## src/rtl/riscv_pkg.sv

```systemverilog
// Shared RV32I pipeline constants: ALU op codes, branch funct3 codes, forward selects.
package riscv_pkg;

  localparam int unsigned ALU_OP_W = 4;
  localparam int unsigned FUNCT3_W = 3;
  localparam int unsigned FWD_W    = 2;
  localparam int unsigned REG_W    = 5;
  localparam int unsigned SHAMT_W  = 5;

  localparam logic [ALU_OP_W-1:0] ALU_ADD   = 4'd0;
  localparam logic [ALU_OP_W-1:0] ALU_SUB   = 4'd1;
  localparam logic [ALU_OP_W-1:0] ALU_SLL   = 4'd2;
  localparam logic [ALU_OP_W-1:0] ALU_SLT   = 4'd3;
  localparam logic [ALU_OP_W-1:0] ALU_SLTU  = 4'd4;
  localparam logic [ALU_OP_W-1:0] ALU_XOR   = 4'd5;
  localparam logic [ALU_OP_W-1:0] ALU_SRL   = 4'd6;
  localparam logic [ALU_OP_W-1:0] ALU_SRA   = 4'd7;
  localparam logic [ALU_OP_W-1:0] ALU_OR    = 4'd8;
  localparam logic [ALU_OP_W-1:0] ALU_AND   = 4'd9;
  localparam logic [ALU_OP_W-1:0] ALU_PASSB = 4'd10;
  localparam logic [ALU_OP_W-1:0] ALU_PCADD = 4'd11;

  localparam logic [FUNCT3_W-1:0] F3_BEQ  = 3'b000;
  localparam logic [FUNCT3_W-1:0] F3_BNE  = 3'b001;
  localparam logic [FUNCT3_W-1:0] F3_BLT  = 3'b100;
  localparam logic [FUNCT3_W-1:0] F3_BGE  = 3'b101;
  localparam logic [FUNCT3_W-1:0] F3_BLTU = 3'b110;
  localparam logic [FUNCT3_W-1:0] F3_BGEU = 3'b111;

  localparam logic [FWD_W-1:0] FWD_IDEX  = 2'b00;
  localparam logic [FWD_W-1:0] FWD_MEMWB = 2'b01;
  localparam logic [FWD_W-1:0] FWD_EXMEM = 2'b10;

endpackage

```

## src/rtl/alu.sv

```systemverilog
// Combinational RV32I ALU; unused op codes yield zero.
module alu
  import riscv_pkg::*;
#(
  parameter int unsigned XLEN = 32
) (
  input  logic [ALU_OP_W-1:0] op,
  input  logic [XLEN-1:0]     a,
  input  logic [XLEN-1:0]     b,
  input  logic [XLEN-1:0]     pc,
  output logic [XLEN-1:0]     result
);

  logic [SHAMT_W-1:0] shamt;

  assign shamt = b[SHAMT_W-1:0];

  always_comb begin
    result = '0;
    case (op)
      ALU_ADD:   result = a + b;
      ALU_SUB:   result = a - b;
      ALU_SLL:   result = a << shamt;
      ALU_SLT:   result = XLEN'($signed(a) < $signed(b));
      ALU_SLTU:  result = XLEN'(a < b);
      ALU_XOR:   result = a ^ b;
      ALU_SRL:   result = a >> shamt;
      ALU_SRA:   result = $unsigned($signed(a) >>> shamt);
      ALU_OR:    result = a | b;
      ALU_AND:   result = a & b;
      ALU_PASSB: result = b;
      ALU_PCADD: result = pc + b;
      default:   result = '0;
    endcase
  end

endmodule

```

## src/rtl/ex_stage.sv

```systemverilog
// RV32I execute stage: operand forwarding, ALU, branch/jump redirect and the EX/MEM register.
module ex_stage
  import riscv_pkg::*;
#(
  parameter int unsigned XLEN = 32
) (
  input  logic                clk,
  input  logic                rst,
  input  logic                stall,
  input  logic                flush,
  input  logic                idex_valid,
  input  logic [XLEN-1:0]     idex_pc,
  input  logic [XLEN-1:0]     idex_rs1_data,
  input  logic [XLEN-1:0]     idex_rs2_data,
  input  logic [XLEN-1:0]     idex_imm,
  input  logic [REG_W-1:0]    idex_rd,
  input  logic [ALU_OP_W-1:0] idex_alu_op,
  input  logic                idex_alusrc,
  input  logic                idex_regwr,
  input  logic                idex_memrd,
  input  logic                idex_memwr,
  input  logic                idex_memtoreg,
  input  logic [FUNCT3_W-1:0] idex_funct3,
  input  logic                idex_branch,
  input  logic                idex_jal,
  input  logic                idex_jalr,
  input  logic [FWD_W-1:0]    forwardA,
  input  logic [FWD_W-1:0]    forwardB,
  input  logic [XLEN-1:0]     memwb_wr_data,
  output logic                exmem_valid,
  output logic [XLEN-1:0]     exmem_alu_result,
  output logic [XLEN-1:0]     exmem_store_data,
  output logic [REG_W-1:0]    exmem_rd,
  output logic                exmem_regwr,
  output logic                exmem_memrd,
  output logic                exmem_memwr,
  output logic                exmem_memtoreg,
  output logic [FUNCT3_W-1:0] exmem_funct3,
  output logic                redirect_valid,
  output logic [XLEN-1:0]     redirect_pc
);

  logic [XLEN-1:0] fwd_rs1;
  logic [XLEN-1:0] fwd_rs2;
  logic [XLEN-1:0] op_b;
  logic [XLEN-1:0] alu_out;
  logic [XLEN-1:0] jalr_sum;
  logic [XLEN-1:0] ex_result;
  logic            taken;
  logic            is_jump;

  // Operand forwarding; code 11 falls back to the ID/EX value
  always_comb begin
    fwd_rs1 = idex_rs1_data;
    case (forwardA)
      FWD_EXMEM: fwd_rs1 = exmem_alu_result;
      FWD_MEMWB: fwd_rs1 = memwb_wr_data;
      default:   fwd_rs1 = idex_rs1_data;
    endcase
  end

  always_comb begin
    fwd_rs2 = idex_rs2_data;
    case (forwardB)
      FWD_EXMEM: fwd_rs2 = exmem_alu_result;
      FWD_MEMWB: fwd_rs2 = memwb_wr_data;
      default:   fwd_rs2 = idex_rs2_data;
    endcase
  end

  assign op_b = idex_alusrc ? idex_imm : fwd_rs2;

  alu #(.XLEN(XLEN)) u_alu (
    .op     (idex_alu_op),
    .a      (fwd_rs1),
    .b      (op_b),
    .pc     (idex_pc),
    .result (alu_out)
  );

  // Branch condition; funct3 010/011 never take
  always_comb begin
    taken = 1'b0;
    case (idex_funct3)
      F3_BEQ:  taken = (fwd_rs1 == fwd_rs2);
      F3_BNE:  taken = (fwd_rs1 != fwd_rs2);
      F3_BLT:  taken = ($signed(fwd_rs1) < $signed(fwd_rs2));
      F3_BGE:  taken = ($signed(fwd_rs1) >= $signed(fwd_rs2));
      F3_BLTU: taken = (fwd_rs1 < fwd_rs2);
      F3_BGEU: taken = (fwd_rs1 >= fwd_rs2);
      default: taken = 1'b0;
    endcase
  end

  assign is_jump        = idex_jal | idex_jalr;
  assign jalr_sum       = fwd_rs1 + idex_imm;
  assign redirect_pc    = idex_jalr ? {jalr_sum[XLEN-1:1], 1'b0} : (idex_pc + idex_imm);
  assign redirect_valid = idex_valid & ~stall & ~rst & (is_jump | (idex_branch & taken));
  assign ex_result      = is_jump ? (idex_pc + XLEN'(4)) : alu_out;

  // EX/MEM register: reset > flush > stall > load; invalid loads become bubbles
  always_ff @(posedge clk) begin
    if (rst || flush || (!stall && !idex_valid)) begin
      exmem_valid      <= 1'b0;
      exmem_alu_result <= '0;
      exmem_store_data <= '0;
      exmem_rd         <= '0;
      exmem_regwr      <= 1'b0;
      exmem_memrd      <= 1'b0;
      exmem_memwr      <= 1'b0;
      exmem_memtoreg   <= 1'b0;
      exmem_funct3     <= '0;
    end else if (!stall) begin
      exmem_valid      <= 1'b1;
      exmem_alu_result <= ex_result;
      exmem_store_data <= fwd_rs2;
      exmem_rd         <= idex_rd;
      exmem_regwr      <= idex_regwr;
      exmem_memrd      <= idex_memrd;
      exmem_memwr      <= idex_memwr;
      exmem_memtoreg   <= idex_memtoreg;
      exmem_funct3     <= idex_funct3;
    end
  end

endmodule

```

## config.mk

```make
export PLATFORM = asap7
export DESIGN_NAME = ex_stage
export DESIGN_NICKNAME = d
export VERILOG_FILES = /design/src/rtl/riscv_pkg.sv /design/src/rtl/alu.sv /design/src/rtl/ex_stage.sv
export SDC_FILE = /design/constraint.sdc
export NUM_CORES = 1
export LEC_CHECK = 0
export BUFFER_PORTS_ARGS = -buffer_cell BUFx2_ASAP7_75t_R
export CAP_MARGIN = 20
export CORE_MARGIN = 1
export CORE_UTILIZATION = 36
export CORNER = TC
export CTS_CLUSTER_DIAMETER = 40
export DETAILED_ROUTE_END_ITERATION = 10
export PLACE_DENSITY = 0.69
export SLEW_MARGIN = 5
export SYNTH_ARGS = -nofsm -noshare
export SYNTH_HDL_FRONTEND = slang
export SYNTH_SLANG_ARGS = --single-unit
export TNS_END_PERCENT = 50
```

## constraint.sdc

```tcl
# times in ps, capacitances in fF
create_clock -name clk -period 961 [get_ports clk]
set_clock_uncertainty 20 [all_clocks]
set_input_delay 192.2 -clock clk [delete_from_list [all_inputs] [get_ports clk]]
set_output_delay 192.2 -clock clk [all_outputs]
set_load 2 [all_outputs]
```

==> results of run 1 <==
[synthesized netlist by cell type (23+ instances only)]
library cell / count / area [um2]
OA21x2: 168 / 17.1
OAI21x1: 58 / 6.77
OR4x1: 65 / 6.63
AO221x1: 60 / 8.75
XNOR2x2: 212 / 34.0
AO32x1: 23 / 2.68
MAJx2: 122 / 16.0
BUFx2: 269 / 19.6
NOR3x1: 27 / 4.33
DFFHQNx1: 77 / 22.5
OR2x2: 170 / 14.9
AOI21x1: 53 / 6.18
AND4x1: 37 / 3.78
OA211x2: 289 / 33.7
AND3x1: 89 / 7.79
AO21x1: 284 / 24.8
AOI211x1: 43 / 7.52
XOR2x2: 60 / 9.62
INVx1: 235 / 10.3
AND2x2: 310 / 27.1
AO211x2: 38 / 8.86
OR5x1: 46 / 5.37
OA31x2: 60 / 13.1
NAND2x1: 197 / 17.2
OR3x1: 171 / 15.0
NOR2x1: 145 / 12.7
[metrics by stage]
| step | total power (uW) | area [um2] | utilization |
|---|---|---|---|
| 2_1_floorplan | 712 | 381 | - |
| 3_3_place_gp | 829 | 402 | 0.382 |
| 3_5_place_dp | 832 | 402 | 0.382 |
| 4_1_cts | 946 | 406 | 0.386 |
| 5_1_grt | 980 | 406 | 0.386 |
| 6_report | 961 | 406 | 0.386 |
[layer usage]
layer / global-route usage / part of all wire
M2: 0.292 / 0.31
M3: 0.276 / 0.47
M4: 0.0553 / 0.17
M5: 0.0459 / 0.054
M6: 0.00243 / 0.0033
M7: 0.00173 / 0.0014
[worst min-delay path by stage]
stage                               from                   end  slack, ps
CTS                 exmem_alu_result[13]  exmem_alu_result[13]         42
global route        exmem_alu_result[13]  exmem_alu_result[13]         44
global placement    exmem_alu_result[13]  exmem_alu_result[13]         41
finish               exmem_alu_result[9]   exmem_alu_result[9]         43
detailed placement  exmem_alu_result[13]  exmem_alu_result[13]         42
floorplan           exmem_alu_result[31]  exmem_alu_result[31]         37
[worst reg2reg max path, stage delays in order, from the launching register on]
cell,delay [ps]
DFFHQNx1,80
NOR2x1,31
OR3x1,44
AND2x2,33
BUFx3,26
AO32x1,38
AO22x1,29
OA211x2,35
AOI211x1,19
OAI21x1,22
AO21x1,34
MAJx2,30
MAJx2,30
FAx1,41
OA21x2,29
OA21x2,18
OA211x2,34
OA211x2,39
OAI21x1,12
AOI211x1,18
OAI22x1,18
[layout make-up]
type | count | area [um2]
clock buffers | 12 | 2.89
clock inverters | 4 | 0.933
fillers | 5240 | 645
inverters | 239 | 10.6
multi-input cells | 2854 | 324
flip-flops and latches | 77 | 22.5
well taps | 301 | 8.78
repair buffers | 447 | 36.5
[sequential cells by signal (all words and copies together) (netlist names)]
signal            cells
exmem_memwr           1
exmem_valid           1
exmem_store_data     32
exmem_memrd           1
exmem_funct3          3
exmem_alu_result     32
exmem_rd              5
exmem_regwr           1
exmem_memtoreg        1
[report_power, final]
part | total [uW] | switching [uW] | internal, uW
logic | 743 | 382 | 361
clock network | 116 | 49.9 | 66.4
registers | 101 | 2.74 | 98.5
[cells by family (layout without fill, tap and decap cells)]
kind of cell / after synthesis / after routing
flip-flops: 77 / 77
XOR/XNOR: 278 / 278
AND/OR/NAND/NOR: 1294 / 1294
buffers and inverters: 538 / 702
AO/OA/AOI/OAI: 1154 / 1154
adder cells (fa/ha/maj): 128 / 128
[what timing repair did]
item | in CTS | in global routing
setup buffers | 3 | 2
hold buffers | 0 | 0
gates cloned | 0 | 1
resized for setup | 5 | 4
pin swaps | 5 | 11
setup endpoints to repair | 1 | 4
==> results.md, run 1 <==
- The H-tree depth is 3.
- Buffers placed on the I/O ports in this run total 298.
- In this design, the stage delay of the slowest critical-path cell is 56 ps.
- The post-detailed-route count of antenna-violating nets is 0.
- 0 antenna diodes ended up in the layout.
- The floorplan step defined a core boundary enclosing 1050 um2.
- The detailed router put a total of 4410 um of wire on M2.
- The maximum fanout count along the critical path is 5.
- Including well taps, the total number of placed cells is 3912.
- The number of buffers created by CTS is 9.
- For this configuration, the core starts out at a cell density of 0.362.
- The XOR/XNOR share of the synthesized area is 0.117.
- Once routing completed, OpenROAD measured the worst setup slack at 6.67 ps.
- The number of rows in the core area is 120.
- The worst setup path endpoint is redirect_pc[22].
- Measured along the y axis, the die boundary spans 34.5 um.
- Among all flip-flop cells after synthesis, the most frequent one is DFFHQNx1.
- The power density relative to cell area is 2360 nW/um2.
- The compound-gate portion of the synthesized area was 0.374.
- The simple-gate area share of the yosys netlist is 0.315.
- Wires add up to 14400 um.
- The floorplan step defined a die boundary enclosing 1190 um2.
- Before antenna repair, the detailed router went through 5 iterations.
- Across the run, the number of max-cap violations was 0.
- Counting cells, the worst reg-to-reg path comes to 20.
- The maximum clock frequency is 1050 MHz.
- Among the stages of the critical path, the cell type that occurs most often is OA211x2.
- In the finished design, the share of the clock period the worst path needs comes to 0.993.
- The worst setup path is launched from an input port.
- The detailed-route via count is 37134.
- The clock drives 77 sinks.
- The count of cell types in the netlist is 50.
- In this run the number of cells on the critical path is 18.
- The flow ran to the end, and the final reports show no timing, DRC or antenna violations.
- The path class of the lowest-slack min-delay path is register to register.
- The clock passes through at most 2 buffers.
- The largest net degree at the start of global routing is 109.
- The post-synthesis net count is 3664.
- Traced cell by cell, the critical path runs through BUFx12f, OR2x2, OA211x2, OR2x2, INVx3, FAx1, AND2x2, AO211x2, AO31x2, OA211x2, OR4x1, OA211x2, OA22x2, OR5x1, OA211x2, OAI21x1, XOR2x1, BUFx3.
- The via density per instance is 9.44.
- The average detailed-routed wire length per instance is 3.65 um.
- For this design the static power due to leakage is 0.329 uW.
- The endpoint of the worst-slack reg-to-reg timing path is exmem_alu_result[31].
- For this run, the number of Yosys warnings is 1.
- The detailed-routed wire length on M3 is 6730 um.
- From synthesis to final layout, the design area changed by 6.77%.
- Setup violations remaining at the end of the flow were counted as 0.
- Synthesis produced 3469 cells.
- The most common cell after layout, fill and taps aside is AND2x2.
- The later pin in the worst-skew pair is clocked with a latency of 63 ps.
- The count of final max-slew check failures is 0.
- The transition time at the pin with the least slew margin is 248 ps.
- The number of global-route vias before repair came to 30971.
- The synthesized area per cell is 0.110 um2.
- For the final routed database, the setup TNS stands at 0 ps.
- The library cells used most frequently in the layout, excluding fill and tap cells, are AND2x2 (310), BUFx2 (293), OA211x2 (289).
- The tree is rooted in a BUFx8.
- The number of storage elements in the synthesis netlist is 77.
- The worst setup path is of the input port to primary output kind.
- The share of synthesized area occupied by flip-flops and latches is 0.0590.
- After clock tree synthesis, the clock-pin slew on the worst setup and hold paths is 20 ps.
- In this run the horizontal extent of the chip is 34.5 um.
- The cell family contributing the most delay on the critical path is compound AO/OA/AOI/OAI gates.
- The final hold violation count came to 0.
- The final cell count without fillers is 3934.
- The source of the critical timing path is forwardA[0].
- After legalization and detailed placement, the total HPWL measured 11700 um.
- In this run the critical register-to-register path is launched from exmem_alu_result[20].
- At the end of the flow, the number of nets in the layout was 3823.
- For this run, design rule violations remaining after detail routing come to 0.
- Data on the critical path arrives at its endpoint at 742 ps.
- The global placement routability congestion is 0.698.
- At the worst endpoint, the required time is 749 ps.
- Headroom to the max-slew limit came out at 0.225.
- After synthesis, the largest family of logic cells by area is compound AO/OA/AOI/OAI gates.
- Along the worst hold path, the cell count comes to 1.
- The overall track demand over capacity in global routing is 0.138.
- The M4 layer wire length in the routed design is 2390 um.
- In the final layout, the share of cells above drive strength 1 is 0.535.
- TritonCTS built the clock tree.
- The element type at the critical path end is a primary output.
- The buffer and inverter count on the worst path is 3.
- The library cell contributing the largest single delay on the critical path is OR4x1.
- On the final layout, the worst hold slack is 42.9 ps.
- The minimum clock period after layout is 954 ps.
- The cell area that synthesis handed to floorplanning was 381 um2.
- Of the total synthesized cell area, the portion taken by full adders, half adders and majority gates is 0.0453.
- The worst setup slack for register-to-register paths is 267 ps.
- The number of top-level design ports is 299.
- The first global-routing pass estimated 19900 um of wire.
- Across the VDD grid, the largest voltage drop is 959 uV.
- In the synthesized netlist the async set-or-reset flop fraction comes to 0.
- Prior to clock tree synthesis, the placed netlist has a worst setup slack of -11.8 ps.
- The iteration-0 DRC count of the detailed router is 994.
- Global routing finished with a remaining overflow of 0.
Power figures use the tool's default switching activity.
==> run 2, diff against run 1 <==
--- a/config.mk
+++ b/config.mk
@@ -8,12 +8,11 @@
 export BUFFER_PORTS_ARGS = -buffer_cell BUFx2_ASAP7_75t_R
 export CAP_MARGIN = 20
 export CORE_MARGIN = 1
-export CORE_UTILIZATION = 36
+export CORE_UTILIZATION = 56
 export CORNER = TC
 export CTS_CLUSTER_DIAMETER = 40
 export DETAILED_ROUTE_END_ITERATION = 10
-export PLACE_DENSITY = 0.69
-export SLEW_MARGIN = 5
+export PLACE_DENSITY = 0.93
 export SYNTH_ARGS = -nofsm -noshare
 export SYNTH_HDL_FRONTEND = slang
 export SYNTH_SLANG_ARGS = --single-unit
==> results.md, run 2 (synthesized netlist as in run 1, its figures left out) <==
- The flow ran to the end, and the final reports show no timing, DRC or antenna violations.
- Hold repair after CTS inserted 0 buffers.
- Measured along the x axis, the die boundary spans 28.1 um.
- For this run, the share of the core covered by cells in the final layout is 0.592.
- The critical path is of the input port to primary output type.
- The final period utilization is 0.995.
- After the last flow step, the layout net total stands at 3782.
- The iteration-0 DRC count of the detailed router is 1428.
- The layer flagged by global routing as most heavily used is M2.
- The largest net degree at the start of global routing is 109.
- The count of final max-slew check failures was 0.
- The initial standard-cell utilization of the core is 0.564.
- Subtracting the final worst setup slack from the clock period gives 956 ps.
- The worst setup path is captured at a primary output.
- In this run the clock root is driven by a BUFx8.
- The post-placement worst setup slack is -2.57 ps.
- The fraction of M2 tracks used by global routing is 0.375.
- The die outline height is 28.1 um.
- In this run the static leakage power is 0.322 uW.
- The maximum clock frequency is 1050 MHz.
- The overall track demand over capacity in global routing is 0.192.
- The M3 track utilization from global routing is 0.359.
- The number of design rule violations left after detail routing is 0.
- The final wirelength is 13400 um.
- Max-cap violations in this run came to 0.
- The remaining max-slew budget at the tightest pin is 0.186.
- The number of global-route vias before repair is 32267.
- The H-tree depth is 3.
- In the layout the commonest cells are AND2x2 (310), BUFx2 (294), OA211x2 (289).
- At the end of routability-driven placement, the weighted congestion stood at 0.741.
- In this run the remaining antenna-violating nets after routing total 0.
- Along the worst path, the maximum fanout reaches 45.
- Leaving out fill and tap cells, the most frequent cell in the layout is AND2x2.
- The later pin in the worst-skew pair is clocked with a latency of 62 ps.
- The first global-routing pass estimated 18800 um of wire.
- STA puts the critical path data arrival time at 744 ps.
- Detailed placement ended at an HPWL of 10700 um.
- Of the cells placed in the final design, the portion with a size suffix greater than 1 is 0.530.
- Power spread over the standard cell area amounts to 2340 nW/um2.
- After detailed routing, the number of vias per cell comes to 9.95.
- The number of buffers created by CTS is 9.
- The largest registers in the layout are exmem_alu_result x32, exmem_store_data x32, exmem_rd x5.
- The number of rows in the core area is 96.
- The largest vdd supply drop is 1070 uV.
- The number of top-level design ports is 299.
- The worst setup path is launched from an input port.
- The path class of the lowest-slack min-delay path is register to register.
- The M4 usage in global routing is 0.111.
- The floorplan die area is 788 um2.
- The clock-pin slew reported for the worst setup and hold paths after clock tree synthesis is 21 ps.
- The setup slack after layout is 4.82 ps.
- The transition time at the pin with the least slew margin is 260 ps.
- The setup-violating endpoint count in the final report is 0.
- The detailed-route via count is 38156.
- The final hold violation count is 0.
- Before antenna repair, the detailed router went through 5 iterations.
- The layout overhead on the synthesized area is 4.95%.
- Data on the critical path is required at its endpoint by 749 ps.
- The count of buffers inserted at the top-level ports is 298.
- The clock passes through at most 2 buffers.
- After detailed routing, the average wire length per cell comes to 3.49 um.
- TritonCTS built the clock tree.
- The diode insertion count for antenna repair is 0.
- The number of sinks handled by clock tree synthesis is 77.
- The area of the placeable core is 675 um2.
- The total overflow left after global routing is 0.
-- run 2: worst max-delay path, stage by stage --
cell and delay (ps):
BUFx12f 15, BUFx6f 31, BUFx10 49, OR2x2 36, OA211x2 43, NOR2x1 19
BUFx3 34, OA222x2 45, AOI22x1 19, OA21x2 24, MAJx2 27, OR5x1 48
AO221x1 37, XNOR2x1 23, OA211x2 36, NOR2x2 12, BUFx2 22
-- run 2: path summary, 6_finish.rpt --
kind / start / to / slack [ps] / cells after the start
setup / recovery: forwardA[0] / redirect_valid / 5 / 17
hold / removal: exmem_alu_result[13] / exmem_alu_result[13] / 44 / 1
setup reg to reg: exmem_alu_result[7] / exmem_alu_result[31] / 241 / 20
hold reg to reg: exmem_alu_result[13] / exmem_alu_result[13] / 44 / 1
-- run 2: final cells by class --
| class | count | area (um2) |
|---|---|---|
| Inverter | 239 | 10.6 |
| Sequential cell | 77 | 22.5 |
| Fill cell | 2853 | 275 |
| Clock buffer | 10 | 2.01 |
| Multi-Input combinational cell | 2854 | 324 |
| Timing Repair Buffer | 406 | 32.3 |
| Tap cell | 241 | 7.03 |
| Clock inverter | 6 | 0.933 |
-- run 2: report_power, final --
group / internal, uW / leakage (uW) / switching (uW)
combinational: 356 / 0.301 / 383
clock: 47.0 / 0.00381 / 49.4
sequential: 98.5 / 0.0170 / 2.68
total: 501 / 0.322 / 435
-- run 2: metrics by stage --
stage | area [um2] | power [uW] | hold WS [ps] | std cells | setup TNS (ps)
after floorplan | 381 | 712 | 36.5 | 3469 | 0
after global placement | 396 | 811 | 42.6 | 3815 | 0
after detailed placement | 396 | 820 | 42.0 | 3815 | -2.57
after CTS | 399 | 913 | 42.6 | 3831 | 0
after global routing | 399 | 947 | 45.7 | 3833 | -1.34
final | 399 | 936 | 43.5 | 3833 | 0
-- run 2: what timing repair did --
item | in CTS | in global routing
setup buffers | 0 | 2
gates resized for setup | 3 | 2
setup endpoints to repair | 1 | 3
endpoints found under the hold margin | 0 | 0
pin swaps | 5 | 11
-- run 2: layer usage --
metal / share of wire / routed length (um)
M2: 0.23 / 3130
M7: 0.0076 / 102
M6: 0.010 / 140
M3: 0.43 / 5810
M4: 0.23 / 3130
M5: 0.081 / 1080
==> run 3, diff against run 2 <==
--- a/config.mk
+++ b/config.mk
@@ -8,11 +8,11 @@
 export BUFFER_PORTS_ARGS = -buffer_cell BUFx2_ASAP7_75t_R
 export CAP_MARGIN = 20
 export CORE_MARGIN = 1
-export CORE_UTILIZATION = 56
+export CORE_UTILIZATION = 30
 export CORNER = TC
 export CTS_CLUSTER_DIAMETER = 40
 export DETAILED_ROUTE_END_ITERATION = 10
-export PLACE_DENSITY = 0.93
+export PLACE_DENSITY = 0.62
 export SYNTH_ARGS = -nofsm -noshare
 export SYNTH_HDL_FRONTEND = slang
 export SYNTH_SLANG_ARGS = --single-unit
==> results.md, run 3 (synthesized netlist as in run 1, its figures left out) <==
- The die is 37.6 um wide.
- The number of stages on the worst hold path is 1.
- The H-tree was split into 3 levels.
- The tree is rooted in a BUFx8.
- The worst register-to-register path begins at exmem_alu_result[7].
- The setup-violating endpoint count in the final report is 0.
- The reported max-cap violation count is 0.
- Dividing the final minimum period by the clock period gives 0.994.
- The detailed router put a total of 4910 um of wire on M2.
- In this run, CTS created clock tree buffers numbering 9.
- The die outline height is 37.6 um.
- The routed design has 15200 um of wire.
- The library cell contributing the largest single delay on the critical path is OA211x2.
- Dividing the detail-routed via count by the number of cells gives 9.32.
- The layout overhead on the synthesized area is 6.91%.
- The post-placement worst setup slack is -5.76 ps.
- The number of buffers added to fix hold violations after cts is 0.
- No sink is reached through more buffers than the 2 on the longest clock path.
- The most common cell after layout, fill and taps aside is AND2x2.
- The path class of the tightest hold or removal check is register to register.
- The area of the placeable core is 1260 um2.
- The path with the worst hold slack has its endpoint at exmem_alu_result[9].
- The final net count is 3828.
- Dividing the detail-routed wire length by the instance count gives 3.83 um.
- The post-detailed-route count of antenna-violating nets is 0.
- The fill cell instance count of the final layout is 6208.
- The initial standard-cell utilization of the core is 0.302.
- The number of global-route vias before repair is 30884.
- The detailed-route via count is 36957.
- Setup repair after global routing left no endpoint under its margin.
- The number of cells on the worst reg-to-reg path is 20.
- The detailed-routing iteration count for the pre-antenna-repair pass is 5.
- The area of all placed cells without fillers is 407 um2.
- For the pin with the worst max-slew slack, the measured transition is 265 ps.
- The delay contributed by the slowest stage of the critical path is 43 ps.
- The highest metal layer carrying signal wires in the routed design is M7.
- Detailed placement ended at an HPWL of 12400 um.
- Measured against its own limit, the worst slew margin works out to 0.173.
- TritonCTS built the clock tree.
- The diode insertion count for antenna repair is 0.
- The final hold violation count is 0.
- The total congestion overflow after global routing is 0.
- The final cell count without fillers is 3966.
- The setup path with the least slack is of type input port to primary output.
- The element type at the critical path end is a primary output.
- The area of placed instances is 403 um2.
- The power density relative to cell area is 2330 nW/um2.
- The most numerous cell on the critical path is OR4x1.
- The clock-pin slew reported for the worst setup and hold paths after clock tree synthesis is 19 ps.
- Once routing completed, OpenROAD measured the worst setup slack at 5.33 ps.
- The detailed-routed wire length on M3 is 7220 um.
- Based on the critical path, the design can be clocked at up to 1050 MHz.
- The data required time at the worst endpoint is 749 ps.
- 299 I/O pins were placed.
- The top cell types in the final layout, fill and taps aside, are AND2x2 (310), BUFx2 (294), OA211x2 (289).
- The routed design uses 2180 um of M4 wire.
- VDD sags by at most 895 uV.
- The run finished with clean final reports.
- The leakage power is 0.328 uW.
- The smallest clock period supported by the final layout is computed as 956 ps.
- The global placement routability congestion is 0.684.
- Port buffering added 298 buffers.
- The signal on the critical path passes through BUFx6f, BUFx4f, BUFx6f, BUFx10, OR2x2, OA211x2, NOR2x1, XNOR2x2, OR4x1, OR4x1, AO21x1, AO22x1, AND5x1, AO21x1, OR4x1, XNOR2x2, BUFx2.
- The startpoint of the worst hold path is exmem_alu_result[9].
- The die covers 1420 um2.
- The first global-routing pass estimated 20700 um of wire.
- The share of final-layout standard cells stronger than drive strength 1 is 0.536.
- The number of rows in the core area is 131.
- STA puts the critical path data arrival time at 743 ps.
- Including well taps, the total number of placed cells is 3941.
- The tree built by TritonCTS fans out to 77 sinks.
- Setup slack on the worst reg-to-reg path comes out at 252 ps.
- The number of design rule violations left after detail routing is 0.
- The largest net degree at the start of global routing is 109.
- The maximum fanout count along the critical path is 45.
- Setup total negative slack on the finished layout was measured at 0 ps.
- The endpoint identified for the worst register-to-register timing path is exmem_alu_result[31].
- The largest registers in the layout are exmem_alu_result x32, exmem_store_data x32, exmem_rd x5.
- Across every metal layer, demand over resource in global routing totals 0.123.
- The worst setup path is launched from an input port.
- The detailed router finished its first iteration with 840 violations.
- The latest clock arrival within the worst-skew pair is 64 ps.
- The count of final max-slew check failures was 0.
-- run 3: cell count changes in the layout (fill, tap and decap cells not counted), sizes merged --
cell	change
BUF	+47
INV	-2
CKINVDC	+1
-- run 3: layout make-up --
cell class | instances | area (um2) | share of cell area
Multi-Input combinational cell | 2854 | 324 | 0.797
Timing Repair Buffer | 452 | 36.8 | 0.0904
Sequential cell | 77 | 22.5 | 0.0552
Inverter | 239 | 10.6 | 0.0260
Tap cell | 328 | 9.56 | 0.0235
Clock buffer | 11 | 2.22 | 0.00545
Clock inverter | 5 | 0.991 | 0.00244
-- run 3: worst max path at each step --
stage,from,endpoint,slack [ps]
2_1_floorplan,forwardA[1],redirect_pc[22],7
3_3_place_gp,forwardA[0],redirect_pc[22],-4
3_5_place_dp,forwardA[0],redirect_pc[22],-6
4_1_cts,forwardA[0],redirect_pc[22],0.6
5_1_grt,forwardA[0],redirect_pc[22],1
6_report,forwardA[0],redirect_pc[30],5
-- run 3: timing repair --
item	CTS	global route
setup buffers	1	8
pin swaps	6	13
hold endpoints to repair	0	0
resized for setup	3	7
endpoints found under the setup margin	1	8
-- run 3: power breakdown --
part	internal (uW)	switching, uW	total, uW	leakage, uW
combinational	361	386	748	0.308
clock	50.4	49.2	99.6	0.00388
sequential	98.5	2.86	101	0.0170
total	510	438	949	0.328
-- run 3: per-stage QoR --
stage | total power, uW | hold slack [ps] | utilization
floorplan | 712 | 36.5 | -
global placement | 835 | 42.7 | 0.320
finish | 949 | 43.8 | 0.323
global route | 969 | 45.8 | 0.323
CTS | 935 | 42.5 | 0.323
detailed placement | 837 | 42.4 | 0.320
-- run 3: routing by layer --
layer | up-vias | track usage
M1 | 12839 | -
M2 | 20268 | 0.261
M3 | 3374 | 0.250
M4 | 458 | 0.0468
M5 | 16 | 0.0400
M6 | 2 | 0.00277
M7 | - | 0.000236
-- run 3: critical path, delay by kind of cell --
family          cells  cell delay [ps]
compound gates      4              130
xor+xnor            2               70
buf+inv             5              123
simple gates        6              201
